--- config.mk ---
export PLATFORM = ihp-sg13g2
export DESIGN_NAME = program_counter_flat
export DESIGN_NICKNAME = d
export VERILOG_FILES = /design/src/rtl/pc_pkg.sv /design/src/rtl/program_counter_if.sv /design/src/rtl/pc_stack.sv /design/src/rtl/program_counter.sv /design/src/flat_wrapper.sv
export SDC_FILE = /design/constraint.sdc
export NUM_CORES = 1
export LEC_CHECK = 0
export ABC_AREA = 1
export ABC_CLOCK_PERIOD_IN_PS = 1150
export BUFFER_PORTS_ARGS = -buffer_cell sg13g2_buf_1
export CELL_PAD_IN_SITES_DETAIL_PLACEMENT = 1
export CELL_PAD_IN_SITES_GLOBAL_PLACEMENT = 1
export CORE_AREA = 18 18 81 84
export DETAILED_ROUTE_END_ITERATION = 7
export DIE_AREA = 0 0 99 102
export PLACE_DENSITY = 0.59
export SYNTH_ARGS = -nofsm -noshare
export SYNTH_HDL_FRONTEND = slang
export SYNTH_SLANG_ARGS = --single-unit
--- constraint.sdc ---
create_clock -name clk -period 1.15 [get_ports clk]
set_input_delay 0.1725 -clock clk [delete_from_list [all_inputs] [get_ports clk]]
set_output_delay 0.1725 -clock clk [all_outputs]
set_load 0.05 [all_outputs]
--- src/rtl/pc_pkg.sv ---
// Shared definitions for the program counter block.
//   PC_W          : program counter / address width
//   CMD_*         : per-cycle command codes after priority resolution
//   sp_width()    : stack-pointer width for a given return-stack depth
package pc_pkg;

  localparam int unsigned PC_W  = 8;
  localparam int unsigned CMD_W = 3;

  localparam logic [CMD_W-1:0] CMD_HOLD = 3'd0;
  localparam logic [CMD_W-1:0] CMD_INC  = 3'd1;
  localparam logic [CMD_W-1:0] CMD_LD   = 3'd2;
  localparam logic [CMD_W-1:0] CMD_CALL = 3'd3;
  localparam logic [CMD_W-1:0] CMD_RET  = 3'd4;

  // Pointer must represent 0..depth inclusive, hence one extra bit.
  function automatic int unsigned sp_width(input int unsigned depth);
    return $clog2(depth) + 1;
  endfunction

endpackage

--- src/rtl/program_counter_if.sv ---
// Command/status bundle between the sequencer (master) and the PC (slave).
//   inc, ld, call, ret, target : commands and jump/call destination
//   PC                         : registered program counter
//   stk_full, stk_empty        : return-stack occupancy (combinational)
//   err                        : sticky stack overflow/underflow flag
interface program_counter_if;
  import pc_pkg::*;

  logic            inc;
  logic            ld;
  logic            call;
  logic            ret;
  logic [PC_W-1:0] target;
  logic [PC_W-1:0] PC;
  logic            stk_full;
  logic            stk_empty;
  logic            err;

  modport master (output inc, ld, call, ret, target,
                  input  PC, stk_full, stk_empty, err);
  modport slave  (input  inc, ld, call, ret, target,
                  output PC, stk_full, stk_empty, err);
endinterface

--- src/rtl/pc_stack.sv ---
// Return-address LIFO.
//   clk, rst   : clock, synchronous active-high reset (clears pointer only)
//   push, pop  : ignored when full / empty respectively
//   push_data  : value stored on push
//   top_data   : most recently pushed entry (undefined when empty)
//   full/empty : occupancy flags, combinational from the pointer
module pc_stack
  import pc_pkg::*;
#(
  parameter int unsigned DEPTH = 4,
  parameter int unsigned W     = PC_W
) (
  input  logic         clk,
  input  logic         rst,
  input  logic         push,
  input  logic         pop,
  input  logic [W-1:0] push_data,
  output logic [W-1:0] top_data,
  output logic         full,
  output logic         empty
);

  localparam int unsigned SP_W  = sp_width(DEPTH);
  localparam int unsigned IDX_W = $clog2(DEPTH);

  logic [W-1:0]    mem [DEPTH];
  logic [SP_W-1:0] sp;

  assign full     = (sp == SP_W'(DEPTH));
  assign empty    = (sp == '0);
  assign top_data = mem[IDX_W'(sp - SP_W'(1))];

  // Stack pointer: saturating, never wraps.
  always_ff @(posedge clk) begin
    if (rst) begin
      sp <= '0;
    end else if (push && !full) begin
      sp <= sp + SP_W'(1);
    end else if (pop && !empty) begin
      sp <= sp - SP_W'(1);
    end
  end

  // Storage has no reset; only the pointer defines validity.
  always_ff @(posedge clk) begin
    if (!rst && push && !full) begin
      mem[IDX_W'(sp)] <= push_data;
    end
  end

endmodule

--- src/rtl/program_counter.sv ---
// Program counter with optional return-address stack.
//   clk : clock          rst : synchronous active-high reset
//   bus : program_counter_if.slave (commands in, PC/status out)
// Build option: define PC_STACK_EN to compile in the call/return stack;
// without it call acts as ld, ret is ignored and status is constant.
module program_counter
  import pc_pkg::*;
#(
  parameter int unsigned     STACK_DEPTH = 4,
  parameter logic [PC_W-1:0] RESET_VEC   = 8'h00
) (
  input  logic            clk,
  input  logic            rst,
  program_counter_if.slave bus
);

  logic [PC_W-1:0]  pc_q, pc_nxt;
  logic             err_q, err_nxt;
  logic [CMD_W-1:0] cmd;

  assign bus.PC  = pc_q;
  assign bus.err = err_q;

`ifdef PC_STACK_EN
  logic            push, pop, full, empty;
  logic [PC_W-1:0] top_data;

  // Priority: ret > call > ld > inc > hold.
  always_comb begin
    cmd = CMD_HOLD;
    if (bus.ret)       cmd = CMD_RET;
    else if (bus.call) cmd = CMD_CALL;
    else if (bus.ld)   cmd = CMD_LD;
    else if (bus.inc)  cmd = CMD_INC;
  end

  pc_stack #(
    .DEPTH (STACK_DEPTH),
    .W     (PC_W)
  ) u_stack (
    .clk       (clk),
    .rst       (rst),
    .push      (push),
    .pop       (pop),
    .push_data (pc_q + PC_W'(1)),
    .top_data  (top_data),
    .full      (full),
    .empty     (empty)
  );

  // Next PC, stack strobes and sticky error.
  always_comb begin
    pc_nxt  = pc_q;
    err_nxt = err_q;
    push    = 1'b0;
    pop     = 1'b0;
    case (cmd)
      CMD_RET: begin
        if (empty) begin
          err_nxt = 1'b1;
        end else begin
          pop    = 1'b1;
          pc_nxt = top_data;
        end
      end
      CMD_CALL: begin
        if (full) begin
          err_nxt = 1'b1;
        end else begin
          push   = 1'b1;
          pc_nxt = bus.target;
        end
      end
      CMD_LD:  pc_nxt = bus.target;
      CMD_INC: pc_nxt = pc_q + PC_W'(1);
      default: ;
    endcase
  end

  assign bus.stk_full  = full;
  assign bus.stk_empty = empty;
`else
  // Without a stack, call is a plain jump and ret is dropped.
  always_comb begin
    cmd = CMD_HOLD;
    if (bus.call || bus.ld) cmd = CMD_LD;
    else if (bus.inc)       cmd = CMD_INC;
  end

  always_comb begin
    pc_nxt  = pc_q;
    err_nxt = 1'b0;
    case (cmd)
      CMD_LD:  pc_nxt = bus.target;
      CMD_INC: pc_nxt = pc_q + PC_W'(1);
      default: ;
    endcase
  end

  assign bus.stk_full  = 1'b0;
  assign bus.stk_empty = 1'b1;
`endif

  // State registers; reset overrides every command.
  always_ff @(posedge clk) begin
    if (rst) begin
      pc_q  <= RESET_VEC;
      err_q <= 1'b0;
    end else begin
      pc_q  <= pc_nxt;
      err_q <= err_nxt;
    end
  end

endmodule

--- src/flat_wrapper.sv ---
// flat-port wrapper written by rule: the top's interface ports become plain ports
module program_counter_flat import pc_pkg::*;
#(
  parameter int unsigned     STACK_DEPTH = 4,
  parameter logic [PC_W-1:0] RESET_VEC   = 8'h00
)
  (clk, rst, bus_inc, bus_ld, bus_call, bus_ret, bus_target, bus_PC, bus_stk_full, bus_stk_empty, bus_err);
  program_counter_if bus_i ();
  input  logic clk;
  input  logic rst;
  input wire logic [$bits(bus_i.inc)-1:0] bus_inc;
  input wire logic [$bits(bus_i.ld)-1:0] bus_ld;
  input wire logic [$bits(bus_i.call)-1:0] bus_call;
  input wire logic [$bits(bus_i.ret)-1:0] bus_ret;
  input wire logic [$bits(bus_i.target)-1:0] bus_target;
  output wire logic [$bits(bus_i.PC)-1:0] bus_PC;
  output wire logic [$bits(bus_i.stk_full)-1:0] bus_stk_full;
  output wire logic [$bits(bus_i.stk_empty)-1:0] bus_stk_empty;
  output wire logic [$bits(bus_i.err)-1:0] bus_err;
  assign bus_i.inc = bus_inc;
  assign bus_i.ld = bus_ld;
  assign bus_i.call = bus_call;
  assign bus_i.ret = bus_ret;
  assign bus_i.target = bus_target;
  assign bus_PC = bus_i.PC;
  assign bus_stk_full = bus_i.stk_full;
  assign bus_stk_empty = bus_i.stk_empty;
  assign bus_err = bus_i.err;
  program_counter #(.STACK_DEPTH(STACK_DEPTH), .RESET_VEC(RESET_VEC)) u_core (.clk(clk), .rst(rst), .bus(bus_i));
endmodule
* Yosys cells after proc, flatten, opt, wreduce, memory -nomap -nowiden
Cells that the tools add are included.
Word-level totals: flip-flop bits (word level) 8, input bits 14, output and inout port bits 11, word-level logic and storage cells 9
Cells by class: add/subtract/negate cells 1, equal/unequal tests 2, muxes and demuxes 3, reduce and logical (&&, ||, !) cells 2
Operators with widths (number):
- 8-bit case mux with 2 select lines | 1
- 8-bit by 1-bit adder with 8-bit output (second input constant) | 1
- 3-bit by 1-bit == test with 1-bit output (second input constant) | 1
- 3-bit by 2-bit == test with 1-bit output (second input constant) | 1
- 3-bit 2-to-1 mux | 1
- 2-bit nonzero test | 1
- 1-bit logical OR | 1
- 1-bit 2-to-1 mux | 1

* Longest topological paths before layout
Gate-level depths: netlist of run 1.
depth after elaboration 4, mapped depth 8, mapped depth without buffers 8

* Least setup slack after synthesis of run 1
OpenSTA, ideal clock, no wires.
path type reg2reg, from reg u_core.pc_q[0], in the netlist u_core.bus.PC[0], to reg u_core.pc_q[6], in the netlist u_core.bus.PC[6], setup time 120 ps, arrival 900 ps, data required time 1030 ps, path slack 130 ps, stages on the path, launching flop included 9, path buffers 0, period minus slack after synthesis 1020 ps, path through dfrbpq_1 nand2_2 nor3_2 inv_2 nor2_2 nand2_2 nor3_2 nor2b_1 a21oi_2
Between the ends: longest elaborated chain between the ends 2
RTL lines:
- start, declared | RTL line program_counter.sv:17 | logic [PC_W-1:0] pc_q, pc_nxt;
- start signal, assigned | RTL line program_counter.sv:110 | pc_q <= pc_nxt;
- 8-bit by 1-bit adder with 8-bit output | RTL line program_counter.sv:95 | CMD_INC: pc_nxt = pc_q + PC_W'(1);
- 8-bit case mux with 2 select lines | RTL line program_counter.sv:93 | case (cmd)
Every way passes these cells. A chain may end at the register's enable or synchronous reset.

* Worst setup path after layout of run 1
Ends and elaborated chain as after synthesis.

==> results of run 1 <==
==> per-stage QoR <==
stage	util (%)	worst slack, ns	hold WS [ns]
2_1_floorplan	-	0.130	0.222
3_3_place_gp	27.7	0.234	0.302
3_5_place_dp	27.7	0.218	0.313
4_1_cts	28.4	0.201	0.227
5_1_grt	28.4	0.0435	0.222
6_report	28.4	0.223	0.229
==> kinds of logic after synthesis <==
group,Yosys count
AND/OR/NAND/NOR,29
AO/OA/AOI/OAI,15
buffers and inverters,12
flip-flops,8
other,2
==> final cells by class <==
type,instances,area (sq um)
tie cells,11,79.8
multi-input cells,44,432
clock buffers,3,27.2
flip-flops and latches,8,392
inverters,9,54.4
fillers,325,2870
repair buffers,21,152
==> final timing paths <==
| kind | from | to | slack, ns | cells after the start |
|---|---|---|---|---|
| worst max-delay path | u_core.bus.PC[0] | u_core.bus.PC[6] | 0.22 | 8 |
| worst max register to register | u_core.bus.PC[0] | u_core.bus.PC[6] | 0.22 | 8 |
| worst min-delay path | bus_target[2] | u_core.bus.PC[2] | 0.23 | 3 |
| worst min register to register | u_core.bus.PC[7] | u_core.bus.PC[7] | 0.32 | 2 |
==> per-layer routing <==
layer | up-vias | share of wire, %
Metal2 | 195 | 55
Metal3 | 6 | 45
Metal4 | 0 | 0.38
Metal5 | - | 0
Metal1 | 272 | -
==> cell usage after synthesis <==
master,instances,area (sq um)
sg13g2_a21oi_1,8,72.6
sg13g2_a21oi_2,1,14.5
sg13g2_a221oi_1,1,14.5
sg13g2_a22oi_1,5,54.2
sg13g2_buf_1,3,21.8
sg13g2_dfrbpq_1,8,392
sg13g2_inv_1,6,32.7
sg13g2_inv_2,3,21.8
sg13g2_nand2_1,7,50.8
sg13g2_nand2_2,4,43.5
sg13g2_nand2b_1,2,18.1
sg13g2_nand3_1,4,36.3
sg13g2_nand4_1,1,10.9
sg13g2_nor2_1,3,21.8
sg13g2_nor2_2,3,32.7
sg13g2_nor2b_1,2,18.1
sg13g2_nor3_2,2,32.7
sg13g2_or2_2,1,10.9
sg13g2_tiehi,1,7.26
sg13g2_tielo,1,7.26
==> critical path, stage by stage (launching register included) <==
cell and delay (ns):
sg13g2_dfrbpq_1 0.23, sg13g2_nand2_2 0.10, sg13g2_nor3_2 0.11, sg13g2_inv_2 0.06, sg13g2_nor2_2 0.07, sg13g2_nand2_2 0.06, sg13g2_nor3_2 0.07, sg13g2_nor2b_1 0.06
sg13g2_a21oi_2 0.06
==> power by group through the flow <==
stage	logic [mW]	clock network [mW]	registers, mW
final	0.101	0.116	0.403
after global routing	0.111	0.134	0.404
after CTS	0.102	0.122	0.403
after detailed placement	0.102	0	0.409
after global placement	0.0995	0	0.409
after floorplan	0.0454	0	0.435
==> flow_metrics.tcl, run 1 <==
set metrics [dict create \
    postCtsSetupRepairBufs 0 \
    starting_utilization_of_the_core_area_pct 22.8 \
    ios 25 \
    maximum_operating_frequency_ghz 1.08 \
    routed_wl_mm 2.13 \
    cts-htree-levels 1 \
    fin_nets 112 \
    count_of_non_filler_cells_in_the_finished_layout 96 \
    die_width_um 99 \
    placed_cells_incl_taps 93 \
    worst_slew_margin_rel_pct 91.1 \
    ir_drop_v 0.00371 \
    route.detailed.vias_per_inst 4.93 \
    path_clk_slew_ns 0.05 \
    maxSlewViolCount 0 \
    clock_tree_from_tritoncts "built" \
    p_clk_share_pct 18.7 \
    grt.metal3_usage_pct 5.20 \
    internal-power_mw 0.473 \
    insertedDiodeCount 0 \
    clk_sinks 8 \
    cp.required_ns 1.18 \
    post-route-period-util_pct 80.6 \
    routed_wire_length_per_instance_um 22.2 \
    p_sw_share_pct 23.7 \
    num_vias 473 \
    hp-class "in2reg" \
    synthXorXnorAreaFrac_pct 0 \
    seqPwrFrac_pct 65.0 \
    static-leakage-power_nw 170 \
    die-height_um 102 \
    antenna_found_initial 0 \
    fanout_violations 0 \
    dpl_cell_area_sq_mm 0.00111 \
    grt.overflow.total 0 \
    wire_length_of_the_first_global_routing_pass_mm 3.36 \
    cts-resized-gates 0 \
    drtIter0Drc 21 \
    layout.cells.most_common "sg13g2_buf_1" \
    comb_power_share_pct 16.3 \
    finalHoldViolations 0 \
    io_buffers 20 \
    tightest_slew_ns 0.223 \
    fin_area_sq_mm 0.00114 \
    metal3_routed_length_um 952 \
    start_kind "flip-flop" \
    synthesis.yosys.warnings 1 \
    syn-mean-instance-area_sq_um 13.9 \
    first_global_vias 508 \
    num_tap_cells 0 \
    detailroute.wirelength.metal4_um 8 \
    ys_seq_elements 8 \
    drt_pass_1_iters 4 \
    outcome "finished clean" \
    p_sw_mw 0.147 \
    setup_viol_count_final 0 \
    largest_net_degree_at_the_start_of_global_routing 9 \
    cp-end-kind "flip-flop" \
    synthCells 66 \
    final.min_clock_period_ns 0.927 \
    share_of_the_synthesized_area_in_compound_gates_ao_oa_aoi_oai_pct 17.0 \
    cts_inserted_buffers 3 \
    top_library_cells_by_usage_in_the_layout_fill_and_taps_aside "sg13g2_buf_1 (21), sg13g2_tiehi (9), sg13g2_a21oi_1 (8), sg13g2_dfrbpq_1 (8), sg13g2_nand2_1 (7)" \
    cts-root-to-sink-buffers 2 \
    critical_path_peak_fanout 5 \
    gpl_congestion 0.490 \
    number_of_standard_cell_rows_in_the_floorplan 17 \
    core_sq_mm 0.00401 \
    cellPowerDensity_mw_per_mm2 545 \
    worstPathArrival_ns 0.96 \
    grt-busiest-layer "Metal2" \
    remaining_drc_errors 0 \
    synth.cell_area_sq_um 914 \
    largest_register_ffs 8 \
    synth_simple_gate_area_share_pct 30.2 \
    setup-tns-final_ns 0 \
    muxShareOfSynthArea_pct 0 \
    synth_comb_area_leader "simple AND/OR/NAND/NOR gates" \
    cts_hold_buf 0 \
    synth.yosys.seq_area_share_pct 42.9 \
    final.setup_skew_ns 0.00192 \
    critPathKind "reg2reg" \
    grt_util_metal2_pct 8.18 \
    final_antenna_net_count 0 \
    metal2_routed_wirelength_after_detailed_routing_mm 1.17 \
    dieArea_sq_mm 0.0101 \
    clk-insertion-delay-late_ns 0.15 \
    unrepaired_setup_endpoints_after_global_routing "no" \
    root_buffer "sg13g2_buf_2" \
    synthToLayoutAreaGrowth_pct 24.4 \
    global_route.usage.total_pct 3.27 \
    power_mw 0.620 \
    proportion_of_layout_cells_with_a_drive_suffix_above_1_pct 17.7 \
    max_cap_violations 0 \
    synth.lib_cells_used.distinct 20 \
    place.detailed.hpwl_mm 1.74 \
    grtUsagemetal4_pct 0 \
]
No activity file was read; power rests on OpenSTA's default activity.
==> run 2: changes to the inputs <==
--- a/config.mk
+++ b/config.mk
@@ -6,14 +6,14 @@
 export NUM_CORES = 1
 export LEC_CHECK = 0
 export ABC_AREA = 1
-export ABC_CLOCK_PERIOD_IN_PS = 1150
+export ABC_CLOCK_PERIOD_IN_PS = 800
 export BUFFER_PORTS_ARGS = -buffer_cell sg13g2_buf_1
 export CELL_PAD_IN_SITES_DETAIL_PLACEMENT = 1
 export CELL_PAD_IN_SITES_GLOBAL_PLACEMENT = 1
 export CORE_AREA = 18 18 81 84
 export DETAILED_ROUTE_END_ITERATION = 7
 export DIE_AREA = 0 0 99 102
-export PLACE_DENSITY = 0.59
+export PLACE_DENSITY = 0.62
 export SYNTH_ARGS = -nofsm -noshare
 export SYNTH_HDL_FRONTEND = slang
 export SYNTH_SLANG_ARGS = --single-unit
==> constraint.sdc (replaced) <==
create_clock -name clk -period 0.8 [get_ports clk]
set_input_delay 0.12 -clock clk [delete_from_list [all_inputs] [get_ports clk]]
set_output_delay 0.12 -clock clk [all_outputs]
set_load 0.05 [all_outputs]
==> run 2 against run 1 <==
The flow now finishes with violations (negative setup slack); final cell count up 18%; final area grew 17%; fmax grew 8.2%; global-route usage up 0.16 points; via count is 14% higher; setup slack worse by 0.28 ns; core utilization rose by 4.8 points; critical path depth shrank 1; total power rose by 53%; critical path type unchanged; critical endpoint unchanged; largest power group unchanged.
==> flow_metrics.tcl, run 2 (same netlist as run 1, synthesis figures left out) <==
set metrics [dict create \
    final.min_clock_period_ns 0.858 \
    setup.worst_path.start "u_core.bus.PC[1]" \
    ios 25 \
    io_buffers 20 \
    number_of_standard_cell_rows_in_the_floorplan 17 \
    critPathKind "reg2reg" \
    wire_length_of_the_first_global_routing_pass_mm 3.70 \
    cp.buffers_inverters 0 \
    starting_utilization_of_the_core_area_pct 22.8 \
    start_kind "flip-flop" \
    clock_tree_from_tritoncts "built" \
    remaining_drc_errors 0 \
    critical_path_peak_fanout 2 \
    die-height_um 102 \
    tightest_slew_ns 0.222 \
    root_buffer "sg13g2_buf_2" \
    clk_sinks 8 \
    top_library_cells_by_usage_in_the_layout_fill_and_taps_aside "sg13g2_buf_1 (32), sg13g2_tiehi (9), sg13g2_a21oi_1 (8), sg13g2_nand2_1 (7)" \
    ir_drop_v 0.00634 \
    cts-htree-levels 1 \
    worstReg2RegEnd "u_core.bus.PC[6]" \
    violations "negative setup slack" \
    reg_area_sq_um 399 \
    route.detailed.vias_per_inst 4.79 \
    unrepaired_setup_endpoints_after_global_routing "yes" \
    cts_inserted_buffers 3 \
    cp-end-kind "flip-flop" \
    cts-root-to-sink-buffers 2 \
    static-leakage-power_nw 162 \
    final.setup_skew_ns 0.00365 \
    rr_startpoint "u_core.bus.PC[1]" \
    clk-insertion-delay-late_ns 0.16 \
    cts_hold_buf 0 \
    synthToLayoutAreaGrowth_pct 45.2 \
    insertedDiodeCount 0 \
    critical-path-max-stage-delay_ns 0.20 \
    dpl_cell_area_sq_mm 0.00122 \
    cell_by_cell_listing_of_the_critical_path "nand2_2 -> nor3_2 -> nand4_1 -> nand2_1 -> nand2_2 -> nand2_1 -> a21oi_2" \
    core_sq_mm 0.00401 \
    power_mw 0.946 \
    num_tap_cells 0 \
    drtIter0Drc 27 \
    routed_wl_mm 2.34 \
    fin_nets 128 \
    post-route-period-util_pct 107 \
    worst_slew_margin_rel_pct 91.1 \
    path_clk_slew_ns 0.06 \
    fin_ws_ns -0.0575 \
    maxSlewViolCount 0 \
    setup_viol_count_final 5 \
    die_width_um 99 \
    gpl_congestion 0.474 \
    cpLargestDelayFamily "simple AND/OR/NAND/NOR gates" \
    largest_net_degree_at_the_start_of_global_routing 9 \
    num_vias 541 \
    drt_pass_1_iters 4 \
    fanout_violations 0 \
    finalHoldViolations 0 \
    grt.overflow.total 0 \
    worstSetupPathDepth 7 \
    place.detailed.hpwl_mm 1.92 \
    cp.required_ns 0.84 \
    final_antenna_net_count 0 \
    outcome "complete, but fails checks" \
    fin_area_sq_mm 0.00133 \
    global_route.usage.total_pct 3.43 \
    layout.cells.most_common "sg13g2_buf_1" \
    timing.critical_path.slowest_stage_cell "sg13g2_dfrbpq_2" \
    first_global_vias 600 \
    worst_r2r_path_depth 7 \
    hp-class "in2reg" \
    max_cap_violations 0 \
    antenna_found_initial 0 \
    routed_wire_length_per_instance_um 20.7 \
    r2r_setup_slack_ns -0.06 \
    dieArea_sq_mm 0.0101 \
    proportion_of_layout_cells_with_a_drive_suffix_above_1_pct 26.5 \
    critPathCapture "u_core.bus.PC[6]" \
    maximum_operating_frequency_ghz 1.17 \
    worstPathArrival_ns 0.90 \
    largest_register_ffs 8 \
    cellPowerDensity_mw_per_mm2 712 \
    fillCellCount 314 \
    footprint_of_the_multi_input_gates_sq_um 432 \
    layout.core_utilization_pct 33.1 \
]
==> run 2: cell types whose count changed in the layout (fill, tap and decap cells not counted) <==
| cell | change |
|---|---|
| sg13g2_buf_1 | +11 |
| sg13g2_buf_2 | +3 |
| sg13g2_buf_8 | +3 |
| sg13g2_dfrbpq_1 | -4 |
| sg13g2_dfrbpq_2 | +4 |
| sg13g2_inv_1 | -3 |
| sg13g2_inv_2 | +3 |
==> run 2: worst min-delay path by stage <==
stage,start,endpoint,slack [ns],cells after the start
final,bus_target[7],u_core.bus.PC[7],0.17,3
after global routing,bus_target[7],u_core.bus.PC[7],0.17,3
after CTS,bus_target[7],u_core.bus.PC[7],0.16,3
after detailed placement,u_core.bus.PC[7],u_core.bus.PC[7],0.31,2
after global placement,u_core.bus.PC[7],u_core.bus.PC[7],0.30,2
after floorplan,rst,u_core.bus.PC[6],0.17,1
==> run 2: power breakdown <==
part           internal (mW)  switching [mW]  total, mW
clock network         0.0883          0.0965      0.185
registers              0.569         0.00997      0.579
logic                 0.0639           0.118      0.182
total                  0.722           0.224      0.946
==> run 2: worst min-delay path, cell delays in order <==
cell	delay [ns]
sg13g2_buf_1	0.05
sg13g2_a21oi_1	0.06
sg13g2_a21oi_1	0.06
==> run 2: timing repair <==
item                                    4_1_cts  5_1_grt
endpoints found under the setup margin        7       10
pin swaps                                     0        1
endpoints found under the hold margin         0        0
gates resized for setup                       2       11
setup buffers                                 0        2
==> run 2: layout make-up <==
cell class | count | area share (%)
multi-input combinational | 44 | 32.5
sequential | 8 | 30.1
tie | 11 | 6.01
clock buffer | 4 | 2.60
timing repair buffer | 37 | 24.3
inverter | 9 | 4.51
==> run 2: stage by stage <==
| step | cells | worst slack, ns | setup TNS [ns] | hold slack [ns] |
|---|---|---|---|---|
| after floorplan | 75 | -0.114 | -0.310 | 0.170 |
| after global placement | 107 | -0.0534 | -0.126 | 0.303 |
| after detailed placement | 107 | -0.0777 | -0.225 | 0.309 |
| after CTS | 111 | -0.0660 | -0.208 | 0.157 |
| after global routing | 113 | -0.118 | -0.636 | 0.174 |
| final | 113 | -0.0575 | -0.217 | 0.169 |
==> run 2: metal layers <==
metal | wire [um] | vias up | track usage [%]
Metal1 | - | 306 | -
Metal2 | 1390 | 233 | 9.59
Metal3 | 927 | 2 | 4.65
Metal4 | 15 | 0 | 0
Metal5 | 0 | - | 0
==> run 3: changes to the inputs <==
--- a/config.mk
+++ b/config.mk
@@ -13,7 +13,7 @@
 export CORE_AREA = 18 18 81 84
 export DETAILED_ROUTE_END_ITERATION = 7
 export DIE_AREA = 0 0 99 102
-export PLACE_DENSITY = 0.62
+export PLACE_DENSITY = 0.65
 export SYNTH_ARGS = -nofsm -noshare
 export SYNTH_HDL_FRONTEND = slang
 export SYNTH_SLANG_ARGS = --single-unit
==> run 3 against run 2 <==
The run still ends with negative setup slack unresolved; hold slack gained 0.011 ns; die area is the same; clock skew shrank 0.00092 ns; routed wire length shrank 0.30%; register-to-register slack is essentially flat; total power shrank 1.3%; global-route usage grew 0.15 points; via count shrank 4.3%; core utilization shrank 0.91 points; sequential power is essentially flat; critical path type unchanged; largest cell class unchanged; largest power group unchanged; highest routed layer unchanged.
==> flow_metrics.tcl, run 3 (same netlist as run 1, synthesis figures left out) <==
set metrics [dict create \
    die_width_um 99 \
    tightest_slew_ns 0.219 \
    wire_length_of_the_first_global_routing_pass_mm 3.83 \
    timing.critical_path.slowest_stage_cell "sg13g2_dfrbpq_2" \
    layout.core_utilization_pct 32.2 \
    p_sw_share_pct 23.4 \
    cts-root-to-sink-buffers 2 \
    fillCellCount 323 \
    num_vias 518 \
    antenna_found_initial 0 \
    critical-path-max-stage-delay_ns 0.20 \
    dieArea_sq_mm 0.0101 \
    path_clk_slew_ns 0.05 \
    ir_drop_v 0.00300 \
    critical_path_peak_fanout 2 \
    cellPowerDensity_mw_per_mm2 723 \
    final.setup_skew_ns 0.00273 \
    top_library_cells_by_usage_in_the_layout_fill_and_taps_aside "sg13g2_buf_1 (27), sg13g2_tiehi (9), sg13g2_buf_2 (9), sg13g2_a21oi_1 (8), sg13g2_nand2_2 (6)" \
    p_clk_share_pct 19.4 \
    timing.critical_path.mode_cell "sg13g2_nand2_2" \
    cp.required_ns 0.83 \
    grt-busiest-layer "Metal2" \
    grt.metal3_usage_pct 5.28 \
    cts_inserted_buffers 3 \
    core_sq_mm 0.00401 \
    internal-power_mw 0.715 \
    remaining_drc_errors 0 \
    cp-end-kind "flip-flop" \
    largest_register_ffs 8 \
    final.min_clock_period_ns 0.870 \
    ios 25 \
    fin_ws_ns -0.0696 \
    worst_slew_margin_rel_pct 91.3 \
    grtUsagemetal4_pct 0 \
    starting_utilization_of_the_core_area_pct 22.8 \
    final_antenna_net_count 0 \
    place.detailed.hpwl_mm 1.95 \
    die-height_um 102 \
    layout.cells.most_common "sg13g2_buf_1" \
    drt_pass_1_iters 2 \
    seqPwrFrac_pct 62.2 \
    worstPathArrival_ns 0.90 \
    static-leakage-power_nw 161 \
    synthToLayoutAreaGrowth_pct 41.3 \
    cell_by_cell_listing_of_the_critical_path "nand2_2 -> nor3_2 -> nand4_1 -> nand2_1 -> nand2_2 -> nand2_2 -> a21oi_1" \
    post-route-period-util_pct 109 \
    grt.overflow.total 0 \
    proportion_of_layout_cells_with_a_drive_suffix_above_1_pct 30.0 \
    postCtsSetupRepairBufs 0 \
    setup_viol_count_final 4 \
    critPathKind "reg2reg" \
    num_tap_cells 0 \
    routed_wire_length_per_instance_um 21.2 \
    cts-htree-levels 1 \
    global_route.usage.total_pct 3.58 \
    comb_power_share_pct 18.5 \
    finalHoldViolations 0 \
    unrepaired_setup_endpoints_after_global_routing "yes" \
    maxSlewViolCount 0 \
    max_cap_violations 0 \
    io_buffers 20 \
    largest_net_degree_at_the_start_of_global_routing 9 \
    clk-insertion-delay-late_ns 0.15 \
    routed_wl_mm 2.33 \
    hp-class "in2reg" \
    setup-tns-final_ns -0.233 \
    maximum_operating_frequency_ghz 1.15 \
    start_kind "flip-flop" \
    gpl_congestion 0.490 \
    clock_tree_from_tritoncts "built" \
    fanout_violations 0 \
    cts_hold_buf 0 \
    pre_cts_ws_ns -0.0883 \
    root_buffer "sg13g2_buf_2" \
    clk_sinks 8 \
    number_of_standard_cell_rows_in_the_floorplan 17 \
    grt_util_metal2_pct 9.45 \
    route.detailed.vias_per_inst 4.71 \
    violations "negative setup slack" \
    insertedDiodeCount 0 \
    p_sw_mw 0.219 \
    fin_nets 125 \
    outcome "complete, but fails checks" \
    power_mw 0.934 \
    first_global_vias 589 \
    drtIter0Drc 32 \
]
## run 3: cell types whose count changed in the layout (fill, tap and decap cells not counted), sizes merged
cell,previous run,this run
buf,41,38
## run 3: final timing paths
path	start	to	slack, ns	cells after the start
hold / removal	bus_target[7]	u_core.bus.PC[7]	0.18	3
setup / recovery	u_core.bus.PC[1]	u_core.bus.PC[7]	-0.07	7
setup reg to reg	u_core.bus.PC[1]	u_core.bus.PC[7]	-0.07	7
hold reg to reg	u_core.bus.PC[7]	u_core.bus.PC[7]	0.33	2
## run 3: area by class of cell
cell class | instances | area [sq um] | share of cell area, %
clock buffers | 4 | 34.5 | 2.67
flip-flops and latches | 8 | 399 | 30.9
multi-input cells | 44 | 439 | 34.0
tie cells | 11 | 79.8 | 6.18
inverters | 9 | 58.1 | 4.49
repair buffers | 34 | 281 | 21.8
## run 3: what timing repair did
| item | 4_1_cts | 5_1_grt |
|---|---|---|
| endpoints found under the setup margin | 6 | 10 |
| pin swaps | 2 | 0 |
| gates resized for setup | 5 | 5 |
## run 3: per-stage QoR
| stage | area [sq um] | instances | hold WS [ns] |
|---|---|---|---|
| 6_report | 1290 | 110 | 0.180 |
| 3_5_place_dp | 1240 | 106 | 0.314 |
| 4_1_cts | 1280 | 110 | 0.176 |
| 2_1_floorplan | 987 | 75 | 0.170 |
| 5_1_grt | 1290 | 110 | 0.179 |
| 3_3_place_gp | 1240 | 106 | 0.300 |
## run 3: worst max-delay path, delay by kind of cell (launching register included)
kind               cells  cell delay, ns
and+or+nand+nor        6            0.50
DFF                    1            0.20
AOI/OAI and AO/OA      1            0.05
## run 3: power by group through the flow
stage	combinational (mW)	sequential [mW]	clock (mW)
2_1_floorplan	0.0651	0.630	0
3_3_place_gp	0.164	0.587	0
3_5_place_dp	0.168	0.587	0
4_1_cts	0.171	0.580	0.192
5_1_grt	0.191	0.581	0.213
6_report	0.172	0.581	0.181
## run 3: layer usage
metal	vias to the layer above	wire (um)
Metal5	-	0
Metal4	0	7
Metal3	2	933
Metal2	215	1390
Metal1	301	-
